--- src/rtl/football_pkg.sv ---
// rtl/football_pkg.sv - shared types and default constants for the football sprite path
package football_pkg;

  typedef logic [9:0] coord_t;
  typedef logic [3:0] pal_idx_t;

  localparam int SPRITE_W_DEF   = 32;
  localparam int SPRITE_H_DEF   = 32;
  localparam int N_FRAMES_DEF   = 4;
  localparam int FRAME_HOLD_DEF = 8;

  // Shared with the palette stage and background mux.
  localparam pal_idx_t TRANSPARENT_IDX = 4'd0;

endpackage

--- src/rtl/football_anim_counter.sv ---
// rtl/football_anim_counter.sv - ball spin frame counter, advanced once per FRAME_HOLD moving vsyncs
module football_anim_counter
  import football_pkg::*;
#(
  parameter int N_FRAMES   = N_FRAMES_DEF,
  parameter int FRAME_HOLD = FRAME_HOLD_DEF,
  localparam int FR_W      = $clog2(N_FRAMES),
  localparam int HOLD_W    = (FRAME_HOLD > 1) ? $clog2(FRAME_HOLD) : 1
) (
  input  logic            Clk,
  input  logic            Reset,
  input  logic            vsync_start,
  input  logic            ball_moving,
  output logic [FR_W-1:0] frame
);

  logic [HOLD_W-1:0] hold_cnt;

  // Count moving vsyncs; roll the frame when the hold count expires (power-of-two wrap).
  always_ff @(posedge Clk) begin
    if (Reset) begin
      hold_cnt <= '0;
      frame    <= '0;
    end else if (vsync_start && ball_moving) begin
      if (hold_cnt == HOLD_W'(FRAME_HOLD - 1)) begin
        hold_cnt <= '0;
        frame    <= frame + 1'b1;
      end else begin
        hold_cnt <= hold_cnt + 1'b1;
      end
    end
  end

endmodule

--- src/rtl/football_sprite_fetch.sv ---
// rtl/football_sprite_fetch.sv - per-pixel sprite ROM fetch and hit flag; spin animation under FOOTBALL_SPIN_EN
module football_sprite_fetch
  import football_pkg::*;
#(
  parameter int       SPRITE_W        = SPRITE_W_DEF,
  parameter int       SPRITE_H        = SPRITE_H_DEF,
  parameter int       N_FRAMES        = N_FRAMES_DEF,
  parameter int       FRAME_HOLD      = FRAME_HOLD_DEF,
  parameter pal_idx_t TRANSPARENT_IDX = football_pkg::TRANSPARENT_IDX,
`ifdef FOOTBALL_SPIN_EN
  parameter int       ADDR_W          = $clog2(N_FRAMES * SPRITE_W * SPRITE_H)
`else
  parameter int       ADDR_W          = $clog2(SPRITE_W * SPRITE_H)
`endif
) (
  input  logic              Clk,
  input  logic              Reset,
  input  logic              vsync_start,
  input  coord_t            ball_x,
  input  coord_t            ball_y,
  input  logic              ball_moving,
  input  coord_t            draw_x,
  input  coord_t            draw_y,
  input  logic              draw_valid,
  output logic [ADDR_W-1:0] rom_addr,
  input  pal_idx_t          rom_data,
  output pal_idx_t          pix_index,
  output logic              pix_hit,
  output logic              pix_valid
);

  localparam int DX_W = $clog2(SPRITE_W);
  localparam int DY_W = $clog2(SPRITE_H);

  coord_t            bx, by;
  logic [10:0]       x_end, y_end;
  coord_t            dx_full, dy_full;
  logic              hit0;
  logic [ADDR_W-1:0] addr0;
  logic              hit1, valid1, hit2, valid2;

`ifdef FOOTBALL_SPIN_EN
  localparam int FR_W = $clog2(N_FRAMES);
  logic [FR_W-1:0] frame;

  football_anim_counter #(
    .N_FRAMES   (N_FRAMES),
    .FRAME_HOLD (FRAME_HOLD)
  ) u_anim (
    .Clk         (Clk),
    .Reset       (Reset),
    .vsync_start (vsync_start),
    .ball_moving (ball_moving),
    .frame       (frame)
  );

  assign addr0 = {frame, dy_full[DY_W-1:0], dx_full[DX_W-1:0]};

  logic unused_bits;
  assign unused_bits = ^{dx_full[9:DX_W], dy_full[9:DY_W]};
`else
  // Single-frame ROM: ball_moving is accepted but has no effect.
  assign addr0 = {dy_full[DY_W-1:0], dx_full[DX_W-1:0]};

  logic unused_bits;
  assign unused_bits = ^{ball_moving, dx_full[9:DX_W], dy_full[9:DY_W]};
`endif

  // Latch the ball position only at vblank so a visible frame never tears.
  always_ff @(posedge Clk) begin
    if (Reset) begin
      bx <= 10'h3FF;
      by <= 10'h3FF;
    end else if (vsync_start) begin
      bx <= ball_x;
      by <= ball_y;
    end
  end

  // 11-bit bounds so a sprite past the right/bottom edge clips instead of wrapping.
  assign x_end   = {1'b0, bx} + 11'(SPRITE_W);
  assign y_end   = {1'b0, by} + 11'(SPRITE_H);
  assign dx_full = draw_x - bx;
  assign dy_full = draw_y - by;
  assign hit0    = draw_valid
                && (draw_x >= bx) && ({1'b0, draw_x} < x_end)
                && (draw_y >= by) && ({1'b0, draw_y} < y_end);

  // Stage 1/2 pipeline; rom_addr holds on misses since the extra read is harmless.
  always_ff @(posedge Clk) begin
    if (Reset) begin
      rom_addr <= '0;
      hit1     <= 1'b0;
      valid1   <= 1'b0;
      hit2     <= 1'b0;
      valid2   <= 1'b0;
    end else begin
      if (hit0) rom_addr <= addr0;
      hit1   <= hit0;
      valid1 <= draw_valid;
      hit2   <= hit1;
      valid2 <= valid1;
    end
  end

  // Output stage: combine BRAM data with the aligned hit flag.
  always_ff @(posedge Clk) begin
    if (Reset) begin
      pix_index <= TRANSPARENT_IDX;
      pix_hit   <= 1'b0;
      pix_valid <= 1'b0;
    end else begin
      pix_index <= hit2 ? rom_data : TRANSPARENT_IDX;
      pix_hit   <= hit2 && (rom_data != TRANSPARENT_IDX);
      pix_valid <= valid2;
    end
  end

endmodule

--- config.mk ---
export PLATFORM = ihp-sg13g2
export DESIGN_NAME = football_sprite_fetch
export DESIGN_NICKNAME = d
export VERILOG_FILES = /design/src/rtl/football_pkg.sv /design/src/rtl/football_anim_counter.sv /design/src/rtl/football_sprite_fetch.sv
export SDC_FILE = /design/constraint.sdc
export NUM_CORES = 1
export LEC_CHECK = 0
export ABC_AREA = 1
export BUFFER_PORTS_ARGS = -buffer_cell sg13g2_buf_2
export CAP_MARGIN = 10
export CORE_MARGIN = 24
export CORE_UTILIZATION = 56
export CTS_BUF_LIST = sg13g2_buf_2 sg13g2_buf_4 sg13g2_buf_8
export CTS_CLUSTER_SIZE = 7
export DETAILED_ROUTE_END_ITERATION = 12
export PLACE_DENSITY_LB_ADDON = 0.1
export SLEW_MARGIN = 30
export SYNTH_ARGS = -nofsm -noshare
export SYNTH_HDL_FRONTEND = slang
export SYNTH_SLANG_ARGS = --single-unit
--- constraint.sdc ---
create_clock -name Clk -period 1.6 [get_ports Clk]
set_input_delay 0.32 -clock Clk [delete_from_list [all_inputs] [get_ports Clk]]
set_output_delay 0.32 -clock Clk [all_outputs]
set_load 0.05 [all_outputs]
# --- After elaboration in Yosys (flattened, before gate mapping) ---
# Cells that the tools add are included.
word_totals:
  reg_bits: 40
  out_inout_bits: 16
  input_bits: 49
  wordCells: 26
classes:
  n_addsub: 4
  n_lt_le_gt_ge: 4
  n_bitwise: 1
  reduce_logical: 7
ops:
  columns: ["cell", "n"]
  rows:
  - ["10-bit by 6-bit adder with 11-bit output, second input constant", 2]
  - ["10-bit by 11-bit < comparator with 1-bit output", 2]
  - ["10-bit >= comparator", 2]
  - ["5-bit subtractor", 2]
  - ["1-bit logical AND", 5]
  - ["4-bit nonzero test", 1]
  - ["2-bit OR reduction", 1]
  - ["1-bit NOT", 1]

# --- Logic depth before layout (Yosys ltp) ---
# Gate-level depths: netlist of run 1.
logic_depth:
  ltp_word: 5
  depth_mapped: 18
  ltp_nobuf: 17

# --- Worst setup path after synthesis of run 1 ---
# OpenSTA, ideal clock, no wires.
synth_timing:
  path_kind: "input to register"
  startpoint: "input port draw_y[0]"
  endpoint: "register rom_addr[0]"
  cell_stages: 16
  slack_ps: 201
  arrival_time_ps: 1280
  path_buffers: 0
  required_ps: 1481
  cell_sequence: "nor2_2 -> o21ai_1 -> nand2_1 -> nand2_2 -> nand2_2 -> nand3b_1 -> nand2_1 -> nand2_1 -> nand2_1 -> nand2_1 -> nand2_1 -> nand2_1 -> nor2_2 -> nand2_2 -> nand2b_1 -> nor2b_2"
synth_between:
  elab_chain_len: 3
synth_rtl:
  columns: ["item", "line", "source"]
  rows:
  - ["start: declaration", "football_sprite_fetch.sv:23", "input coord_t draw_y,"]
  - ["10-bit >= comparator", "football_sprite_fetch.sv:87", "&& (draw_y >= by) && ({1'b0, draw_y} < y_end);"]
  - ["1-bit logical AND", "football_sprite_fetch.sv:87", null]
  - ["1-bit logical AND *", "football_sprite_fetch.sv:87", null]
  - ["end signal: assignment", "football_sprite_fetch.sv:98", "if (hit0) rom_addr <= addr0;"]
  - ["end: declaration", "football_sprite_fetch.sv:25", "output logic [ADDR_W-1:0] rom_addr,"]
# Every way passes the cells marked *; elsewhere a longest branch is shown, timed or not.
# A chain may end at the register's enable or synchronous reset.

# --- Worst setup path after layout of run 1 ---
layout_timing:
  startpoint: "register bx[1]"
  endpoint: "register rom_addr[5]"
layout_between:
  elab_chain_len: 5
layout_rtl:
  columns: ["item", "line", "source"]
  rows:
  - ["start: declaration", "football_sprite_fetch.sv:35", "coord_t bx, by;"]
  - ["start signal: assignment", "football_sprite_fetch.sv:75", "bx <= ball_x;"]
  - ["10-bit by 6-bit adder with 11-bit output / 10-bit >= comparator (equally long branches)", "football_sprite_fetch.sv:81, football_sprite_fetch.sv:86", null]
  - ["10-bit by 11-bit < comparator with 1-bit output / 1-bit logical AND (equally long branches)", "football_sprite_fetch.sv:86", "&& (draw_x >= bx) && ({1'b0, draw_x} < x_end)"]
  - ["1-bit logical AND *", "football_sprite_fetch.sv:86", null]
  - ["1-bit logical AND * (2 in a row)", "football_sprite_fetch.sv:87", null]
# Marks and branches as above.

==> impl_metrics.json, run 1 <==
{
  "status": "completed",
  "layout_setup_ws_ns": 0.140,
  "grt_pass1_vias": 2227,
  "ys_warn_count": 1,
  "ios": 65,
  "initial_utilization_pct": 59.3,
  "cts_root_buf": "buf_4",
  "fin_tns_setup_ns": 0,
  "drc": 0,
  "die_w_um": 136,
  "synth-seq-area-share_pct": 45.5,
  "finalHoldViolCount": 0,
  "h-tree-depth": 3,
  "dp_slack_ns": -0.0437,
  "die_y_um": 136,
  "clockBufferDepth": 2,
  "crit_type": "reg -> reg",
  "drv_fanout": 0,
  "layout_min_cycle_time_ns": 1.46,
  "grt-ovfl-total": 0,
  "numCtsBuffers": 9,
  "ys.flop_type": "dfrbpq_1",
  "power_uw": 2110,
  "reg2regPathDepth": 17,
  "layout.nets": 485,
  "hpwl_um": 6770,
  "slew_violations": 0,
  "p_leak_uw": 0.142,
  "routed-wl-metal4_um": 130,
  "wl_per_cell_um": 18.5,
  "drive_above_1_share_pct": 24.9,
  "cts.sinks": 40,
  "syn_area_um2": 4310,
  "ir_drop_uv": 3740,
  "startpoint_type": "flop",
  "routed_wl_um": 8040,
  "synth.avg_cell_area_um2": 14.1,
  "finalClockSkew_ns": 0.00313,
  "final_common_cell": "buf_2",
  "tightest_slew_ns": 0.166,
  "grt_pass1_wl_um": 12800,
  "io_buffers": 63,
  "drtIter0Drc": 133,
  "final_cell_mix": "66 x buf_2, 47 x nand2_1, 40 x tiehi",
  "whs_path_depth": 2,
  "area_growth_pct": 26.7,
  "crit_arrival_ns": 1.56,
  "drv_cap": 0,
  "num_rows": 22,
  "n_antenna_cell": 0,
  "setup_violations": 0,
  "wl_metal2_um": 4690,
  "dr_wl_metal3_um": 3220,
  "gr-usage-all-layers_pct": 6.26,
  "yosysUniqueCellTypes": 25,
  "hp-class": "in -> reg",
  "endpoint_kind": "flop",
  "clkSlewWorstSetupHoldPaths_ns": 0.04,
  "cts_tree": "built",
  "coreArea_um2": 7260,
  "max-slew-margin-rel_pct": 93.4,
  "postCtsHoldBufs": 0,
  "place_congestion": 0.489,
  "worstPathRequired_ns": 1.70,
  "vias": 2139,
  "place_area_um2": 5260,
  "ant_nets": 0,
  "power_density_nw_per_um2": 387,
  "antenna_found_initial": 0,
  "grt_start_max_net_pins": 9,
  "clock.fmax_mhz": 685,
  "netlist_instances": 306,
  "dr.pass1.iters": 4,
  "ys_seq_elements": 40,
  "routed_via_density": 4.93,
  "well_tap_count": 0,
  "dieArea_um2": 18400,
  "crit_fanout": 4,
  "clk_latency_ns": 0.22,
  "fin_area_um2": 5460,
  "period_share_pct": 91.2
}
## layer usage
metal | track usage, % | vias up | share of wire, %
Metal5 | 0 | - | 0
Metal1 | - | 1232 | -
Metal4 | 0 | 0 | 1.6
Metal3 | 9.15 | 29 | 40
Metal2 | 16.8 | 878 | 58
## registers in the layout, summed over array words and instances (netlist names)
register and flops:
pix_index 4, valid2 1, by 10, bx 10, pix_valid 1, hit1 1, valid1 1, hit2 1
pix_hit 1, rom_addr 10
## final timing paths
check | from | endpoint | slack, ns
worst max-delay path | bx[1] | rom_addr[5] | 0.14
worst min-delay path | rom_data[0] | pix_index[0] | 0.26
worst max register to register | bx[1] | rom_addr[5] | 0.14
worst min register to register | valid1 | valid2 | 0.26
## layout make-up
class | instances | area, um2
fill | 354 | 1810
clock buffer | 9 | 131
tie | 40 | 290
timing repair buffer | 91 | 811
sequential | 40 | 1960
inverter | 37 | 209
multi-input combinational | 217 | 2060
## what timing repair did
| item | 4_1_cts | 5_1_grt |
|---|---|---|
| setup buffers | 0 | 4 |
| resized for setup | 0 | 7 |
| setup endpoints to repair | 0 | 9 |
## synthesized netlist by cell type, types with 4 or more instances
library cell / count / share of area, %
xor2_1: 4 / 1.3
inv_2: 4 / 0.67
nor2_1: 17 / 2.9
a21oi_1: 26 / 5.5
buf_1: 9 / 1.5
nor2b_1: 12 / 2.5
nand2_2: 6 / 1.5
nor2_2: 4 / 1.0
nand2b_1: 14 / 2.9
a22oi_1: 4 / 1.0
inv_1: 33 / 4.2
nor2b_2: 10 / 2.9
nand2_1: 49 / 8.3
dfrbpq_1: 40 / 45
nand3_1: 14 / 2.9
xnor2_1: 15 / 5.1
o21ai_1: 32 / 6.7
## cells by family after synthesis
kind of cell / Yosys count / share of synthesized area (%)
DFF: 40 / 45.5
AOI/OAI and AO/OA: 64 / 13.9
xor gates and xnor gates: 19 / 6.40
and+or+nand+nor: 134 / 27.0
other: 1 / 0.168
buffers and inverters: 48 / 7.03
## worst max-delay path, stage by stage, from the launching register on
cell,delay [ns]
dfrbpq_1,0.18
inv_2,0.04
nor2_1,0.05
o21ai_1,0.12
nand2_1,0.08
nand2_2,0.05
nand2_2,0.05
nand3_1,0.05
nand2_1,0.05
nand2_1,0.04
nand2_1,0.04
nand2_1,0.05
nand2_2,0.06
a21oi_2,0.14
nand2_2,0.10
buf_4,0.10
nand2b_1,0.04
nor2b_2,0.10
## where the power goes
part | total [uW] | internal, uW | switching [uW]
clock | 412 | 206 | 206
combinational | 326 | 144 | 182
sequential | 1370 | 1360 | 16.6
total | 2110 | 1710 | 404
## per-stage QoR
stage / util, % / std cells / hold WS, ns
detailed placement: 72.5 / 421 / 0.251
floorplan: - / 345 / 0.246
global route: 75.1 / 434 / 0.236
CTS: 74.3 / 430 / 0.245
global placement: 72.5 / 421 / 0.249
finish: 75.1 / 434 / 0.258
Power figures use the tool's default switching activity.
==> run 2: changes to the inputs <==
==> constraint.sdc (replaced) <==
create_clock -name Clk -period 1.4 [get_ports Clk]
set_input_delay 0.28 -clock Clk [delete_from_list [all_inputs] [get_ports Clk]]
set_output_delay 0.28 -clock Clk [all_outputs]
set_load 0.05 [all_outputs]
==> impl_metrics.json, run 2 (synthesis results as in run 1) <==
{
  "num_rows": 22,
  "cts_root_buf": "buf_4",
  "p_int_uw": 1960,
  "well_tap_count": 0,
  "finalClockSkew_ns": 0.00374,
  "clk_latency_ns": 0.22,
  "final_common_cell": "buf_2",
  "grt_start_max_net_pins": 9,
  "clock.fmax_mhz": 696,
  "ant_nets": 0,
  "period_share_pct": 103,
  "n_antenna_cell": 0,
  "ios": 65,
  "grt_pass1_wl_um": 13000,
  "drive_above_1_share_pct": 24.8,
  "status": "finished, violations left",
  "drtIter0Drc": 124,
  "crit_arrival_ns": 1.54,
  "max-slew-margin-rel_pct": 93.4,
  "dp_slack_ns": -0.168,
  "endpoint_kind": "flop",
  "vias": 2175,
  "reg2reg_from": "bx[1]",
  "worstPathRequired_ns": 1.50,
  "cts_tree": "built",
  "tightest_slew_ns": 0.166,
  "fillCellCount": 347,
  "p_leak_uw": 0.134,
  "crit_type": "reg -> reg",
  "timing.rr.end": "rom_addr[1]",
  "startpoint_type": "flop",
  "dieArea_um2": 18400,
  "io_buffers": 63,
  "coreArea_um2": 7260,
  "grt_pass1_vias": 2260,
  "comb_power_share_pct": 16.1,
  "cts.sinks": 40,
  "antenna_found_initial": 0,
  "seqPwrFrac_pct": 64.5,
  "finalHoldViolCount": 0,
  "die_w_um": 136,
  "clkSlewWorstSetupHoldPaths_ns": 0.04,
  "crit_path_end": "rom_addr[1]",
  "rsz0062_at_grt": "true",
  "numCtsBuffers": 9,
  "drv_fanout": 0,
  "r2r_slack_ns": -0.04,
  "final_cell_mix": "65 x buf_2, 43 x nand2_1, 42 x buf_1",
  "clkPwrFrac_pct": 19.4,
  "ir_drop_uv": 8450,
  "startpoint": "bx[1]",
  "power_density_nw_per_um2": 434,
  "reg2regPathDepth": 17,
  "swShare_pct": 19.3,
  "largestRegisters": "bx x10, by x10, rom_addr x10",
  "wl_per_cell_um": 18.1,
  "crit_fanout": 5,
  "layout.nets": 503,
  "slew_violations": 0,
  "gr-usage-all-layers_pct": 6.41,
  "hp-class": "in -> reg",
  "holdWs_ns": 0.215,
  "drv_cap": 0,
  "failed_checks": "negative setup slack",
  "clockBufferDepth": 2,
  "hpwl_um": 6840,
  "layout_min_cycle_time_ns": 1.44,
  "drc": 0,
  "setup_violations": 10,
  "die_y_um": 136,
  "area_growth_pct": 30.1,
  "p_sw_uw": 470,
  "grt-ovfl-total": 0,
  "h-tree-depth": 3,
  "dr.pass1.iters": 4,
  "place_congestion": 0.489,
  "routed_wl_um": 8180,
  "routed_via_density": 4.81,
  "initial_utilization_pct": 59.3,
  "layout_setup_ws_ns": -0.0360
}
[run 2: how the worst min path moves through the flow]
stage | cells after the start | from | endpoint
finish | 2 | rom_data[3] | pix_index[3]
global route | 2 | rom_data[2] | pix_index[2]
CTS | 2 | rom_data[0] | pix_index[0]
detailed placement | 1 | valid1 | valid2
global placement | 1 | valid1 | valid2
floorplan | 1 | hit1 | hit2
[run 2: cell type report]
type | count | area, um2 | area share [%]
sequential | 40 | 1960 | 35.0
tie | 40 | 290 | 5.18
timing repair buffer | 109 | 933 | 16.6
multi-input combinational | 217 | 2080 | 37.1
clock buffer | 9 | 131 | 2.33
inverter | 37 | 209 | 3.72
[run 2: critical path, stage by stage, from the launching register on]
cell	delay (ns)
dfrbpq_1	0.18
inv_2	0.04
nor2_2	0.04
o21ai_1	0.11
nand2_1	0.09
nand2_2	0.04
nand2_2	0.05
nand3_1	0.05
nand2_1	0.06
nand2_1	0.04
nand2_1	0.06
nand2_2	0.04
nand2_2	0.06
a21oi_2	0.12
nand2_2	0.11
buf_4	0.11
nand2b_1	0.04
nor2b_2	0.09
[run 2: stage by stage]
| stage | cells | TNS [ns] | cell area [um2] | power, uW | util (%) |
|---|---|---|---|---|---|
| after floorplan | 345 | 0 | 4590 | 1830 | - |
| after global placement | 437 | -1.19 | 5380 | 1940 | 74.0 |
| after detailed placement | 437 | -1.56 | 5380 | 1950 | 74.0 |
| after CTS | 448 | -0.371 | 5530 | 2430 | 76.1 |
| after global routing | 452 | -1.65 | 5600 | 2540 | 77.1 |
| final | 452 | -0.238 | 5600 | 2430 | 77.1 |
[run 2: routing by layer]
metal,up-vias,wire length (um),GRT usage [%]
Metal1,1265,-,-
Metal2,890,4740,16.7
Metal3,20,3350,9.74
Metal4,0,92,0
Metal5,-,0,0
[run 2: timing repair]
item                                   CTS  global route
gates resized for setup                  2            10
hold buffers                             0             0
endpoints found under the hold margin    0             0
pin swaps                                1             4
setup endpoints to repair                9            10
setup buffers                            2             4
[run 2: power groups by stage]
stage	registers [uW]	clock network, uW	logic, uW
floorplan	1590	0	238
global placement	1580	0	357
detailed placement	1580	0	370
CTS	1570	491	375
global route	1570	534	440
finish	1570	470	392
==> run 3: changes to the inputs <==
--- a/config.mk
+++ b/config.mk
@@ -7,9 +7,9 @@
 export LEC_CHECK = 0
 export ABC_AREA = 1
 export BUFFER_PORTS_ARGS = -buffer_cell sg13g2_buf_2
-export CAP_MARGIN = 10
+export CAP_MARGIN = 5
 export CORE_MARGIN = 24
-export CORE_UTILIZATION = 56
+export CORE_UTILIZATION = 50
 export CTS_BUF_LIST = sg13g2_buf_2 sg13g2_buf_4 sg13g2_buf_8
 export CTS_CLUSTER_SIZE = 7
 export DETAILED_ROUTE_END_ITERATION = 12
==> constraint.sdc (replaced) <==
create_clock -name Clk -period 1.2 [get_ports Clk]
set_input_delay 0.24 -clock Clk [delete_from_list [all_inputs] [get_ports Clk]]
set_output_delay 0.24 -clock Clk [all_outputs]
set_load 0.05 [all_outputs]
==> impl_metrics.json, run 3 (synthesis results as in run 1) <==
{
  "crit_fanout": 8,
  "dieArea_um2": 19800,
  "fillCellCount": 412,
  "cts_tree": "built",
  "coreArea_um2": 8050,
  "p_leak_uw": 0.163,
  "grt_pass1_wl_um": 13900,
  "fin_tns_setup_ns": -2.81,
  "path_cells": "inv_2 -> nor2_2 -> o21ai_1 -> nand2_1 -> nand2_2 -> nand2_2 -> nand3b_1 -> nand2_1 -> nand2_1 -> nand2_1 -> nand2_1 -> nand2_1 -> nand2_2 -> nor2_2 -> nand2_2 -> buf_8 -> nand2b_1 -> nor2b_2",
  "seqCellArea_um2": 1960,
  "ir_drop_uv": 5190,
  "crit_type": "reg -> reg",
  "clk_latency_ns": 0.22,
  "tightest_slew_ns": 0.166,
  "dr.pass1.iters": 4,
  "clkSlewWorstSetupHoldPaths_ns": 0.04,
  "layout_setup_ws_ns": -0.289,
  "final_cells": 501,
  "routed-wl-metal4_um": 171,
  "slowest_stage": "dfrbpq_2",
  "grt-ovfl-total": 0,
  "die_y_um": 141,
  "cts.sinks": 40,
  "period_share_pct": 124,
  "cpPeakStageDelay_ns": 0.19,
  "routed_wl_um": 8580,
  "drv_cap": 0,
  "dr_wl_metal3_um": 3520,
  "startpoint_type": "flop",
  "status": "finished, violations left",
  "fin_area_um2": 5940,
  "reg2reg_from": "by[0]",
  "area_growth_pct": 37.8,
  "die_w_um": 141,
  "rsz0062_at_grt": "true",
  "routed_via_density": 4.64,
  "power_uw": 2890,
  "drtIter0Drc": 127,
  "gr-usage-all-layers_pct": 6.20,
  "clockBufferDepth": 2,
  "power_density_nw_per_um2": 486,
  "num_rows": 23,
  "vias": 2327,
  "failed_checks": "negative setup slack",
  "ant_nets": 0,
  "crit_arrival_ns": 1.59,
  "cts_root_buf": "buf_4",
  "antenna_found_initial": 0,
  "drv_fanout": 0,
  "setup_violations": 11,
  "grt_pass1_vias": 2467,
  "initial_utilization_pct": 53.5,
  "n_antenna_cell": 0,
  "grt_start_max_net_pins": 9,
  "wl_per_cell_um": 17.1,
  "multi_input_area_um2": 2060,
  "io_buffers": 63,
  "worstPathRequired_ns": 1.30,
  "largestRegisters": "bx x10, by x10, rom_addr x10",
  "hp-class": "in -> reg",
  "endpoint_kind": "flop",
  "hpwl_um": 7080,
  "dp_cells": 490,
  "layout.nets": 552,
  "max-slew-margin-rel_pct": 93.4,
  "final_cell_mix": "92 x buf_1, 64 x buf_2, 47 x nand2_1",
  "numCtsBuffers": 9,
  "startpoint": "by[0]",
  "place_area_um2": 5780,
  "drive_above_1_share_pct": 21.2,
  "h-tree-depth": 3,
  "drc": 0,
  "cpMostUsedCell": "nand2_1",
  "clock.fmax_mhz": 672,
  "slew_violations": 0,
  "layout_min_cycle_time_ns": 1.49,
  "wl_metal2_um": 4890,
  "well_tap_count": 0,
  "final_common_cell": "buf_1",
  "ios": 65,
  "finalClockSkew_ns": 0.00693,
  "place_congestion": 0.505,
  "finalHoldViolCount": 0,
  "min_from": "rom_data[3]"
}
==> run 3: cell count changes in the layout (fill, tap and decap cells not counted) <==
cell	delta
buf_1	+50
buf_2	-1
nand2_1	+4
nand2_2	-4
nor3_1	+1
nor3_2	-1
==> run 3: repair_timing <==
| item | in CTS | in global routing |
|---|---|---|
| hold buffers | 0 | 0 |
| gates resized for setup | 1 | 3 |
| setup buffers | 2 | 2 |
| hold endpoints to repair | 0 | 0 |
| setup endpoints to repair | 11 | 11 |
| pin swaps | 2 | 4 |
==> run 3: area by class of cell <==
class                      count  share of cell area, %
multi-input combinational    217                   34.7
sequential                    40                   33.0
timing repair buffer         158                   21.7
tie                           40                   4.89
inverter                      37                   3.51
clock buffer                   9                   2.20
==> run 3: path summary, 6_finish.rpt <==
kind	to	slack, ns	cells past startpoint
worst max-delay path	rom_addr[0]	-0.29	18
worst min-delay path	pix_index[3]	0.18	2
worst max register to register	rom_addr[0]	-0.29	18
worst min register to register	hit2	0.26	1
==> run 3: per-stage QoR <==
| step | hold slack [ns] | setup WS (ns) | utilization [%] |
|---|---|---|---|
| 6_report | 0.176 | -0.289 | 73.7 |
| 5_1_grt | 0.144 | -0.412 | 73.7 |
| 4_1_cts | 0.163 | -0.265 | 73.6 |
| 3_5_place_dp | 0.253 | -0.350 | 71.7 |
| 3_3_place_gp | 0.251 | -0.310 | 71.7 |
| 2_1_floorplan | 0.246 | -0.105 | - |
==> run 3: worst max-delay path, delay by kind of cell (launching register included) <==
family / cells / cell delay (ns)
AND/OR/NAND/NOR: 15 / 0.95
flip-flops: 1 / 0.19
buffers and inverters: 2 / 0.13
AO/OA/AOI/OAI: 1 / 0.09
==> run 3: metal layers <==
| layer | vias up | global-route usage [%] | share of wire (%) |
|---|---|---|---|
| Metal1 | 1358 | - | - |
| Metal2 | 939 | 16.0 | 57 |
| Metal3 | 30 | 9.58 | 41 |
| Metal4 | 0 | 0 | 2.0 |
| Metal5 | - | 0 | 0 |
==> run 3: where the power goes <==
part | total [uW] | internal (uW) | switching [uW]
registers | 1830 | 1810 | 17.6
logic | 500 | 233 | 266
clock network | 560 | 275 | 285
total | 2890 | 2320 | 569
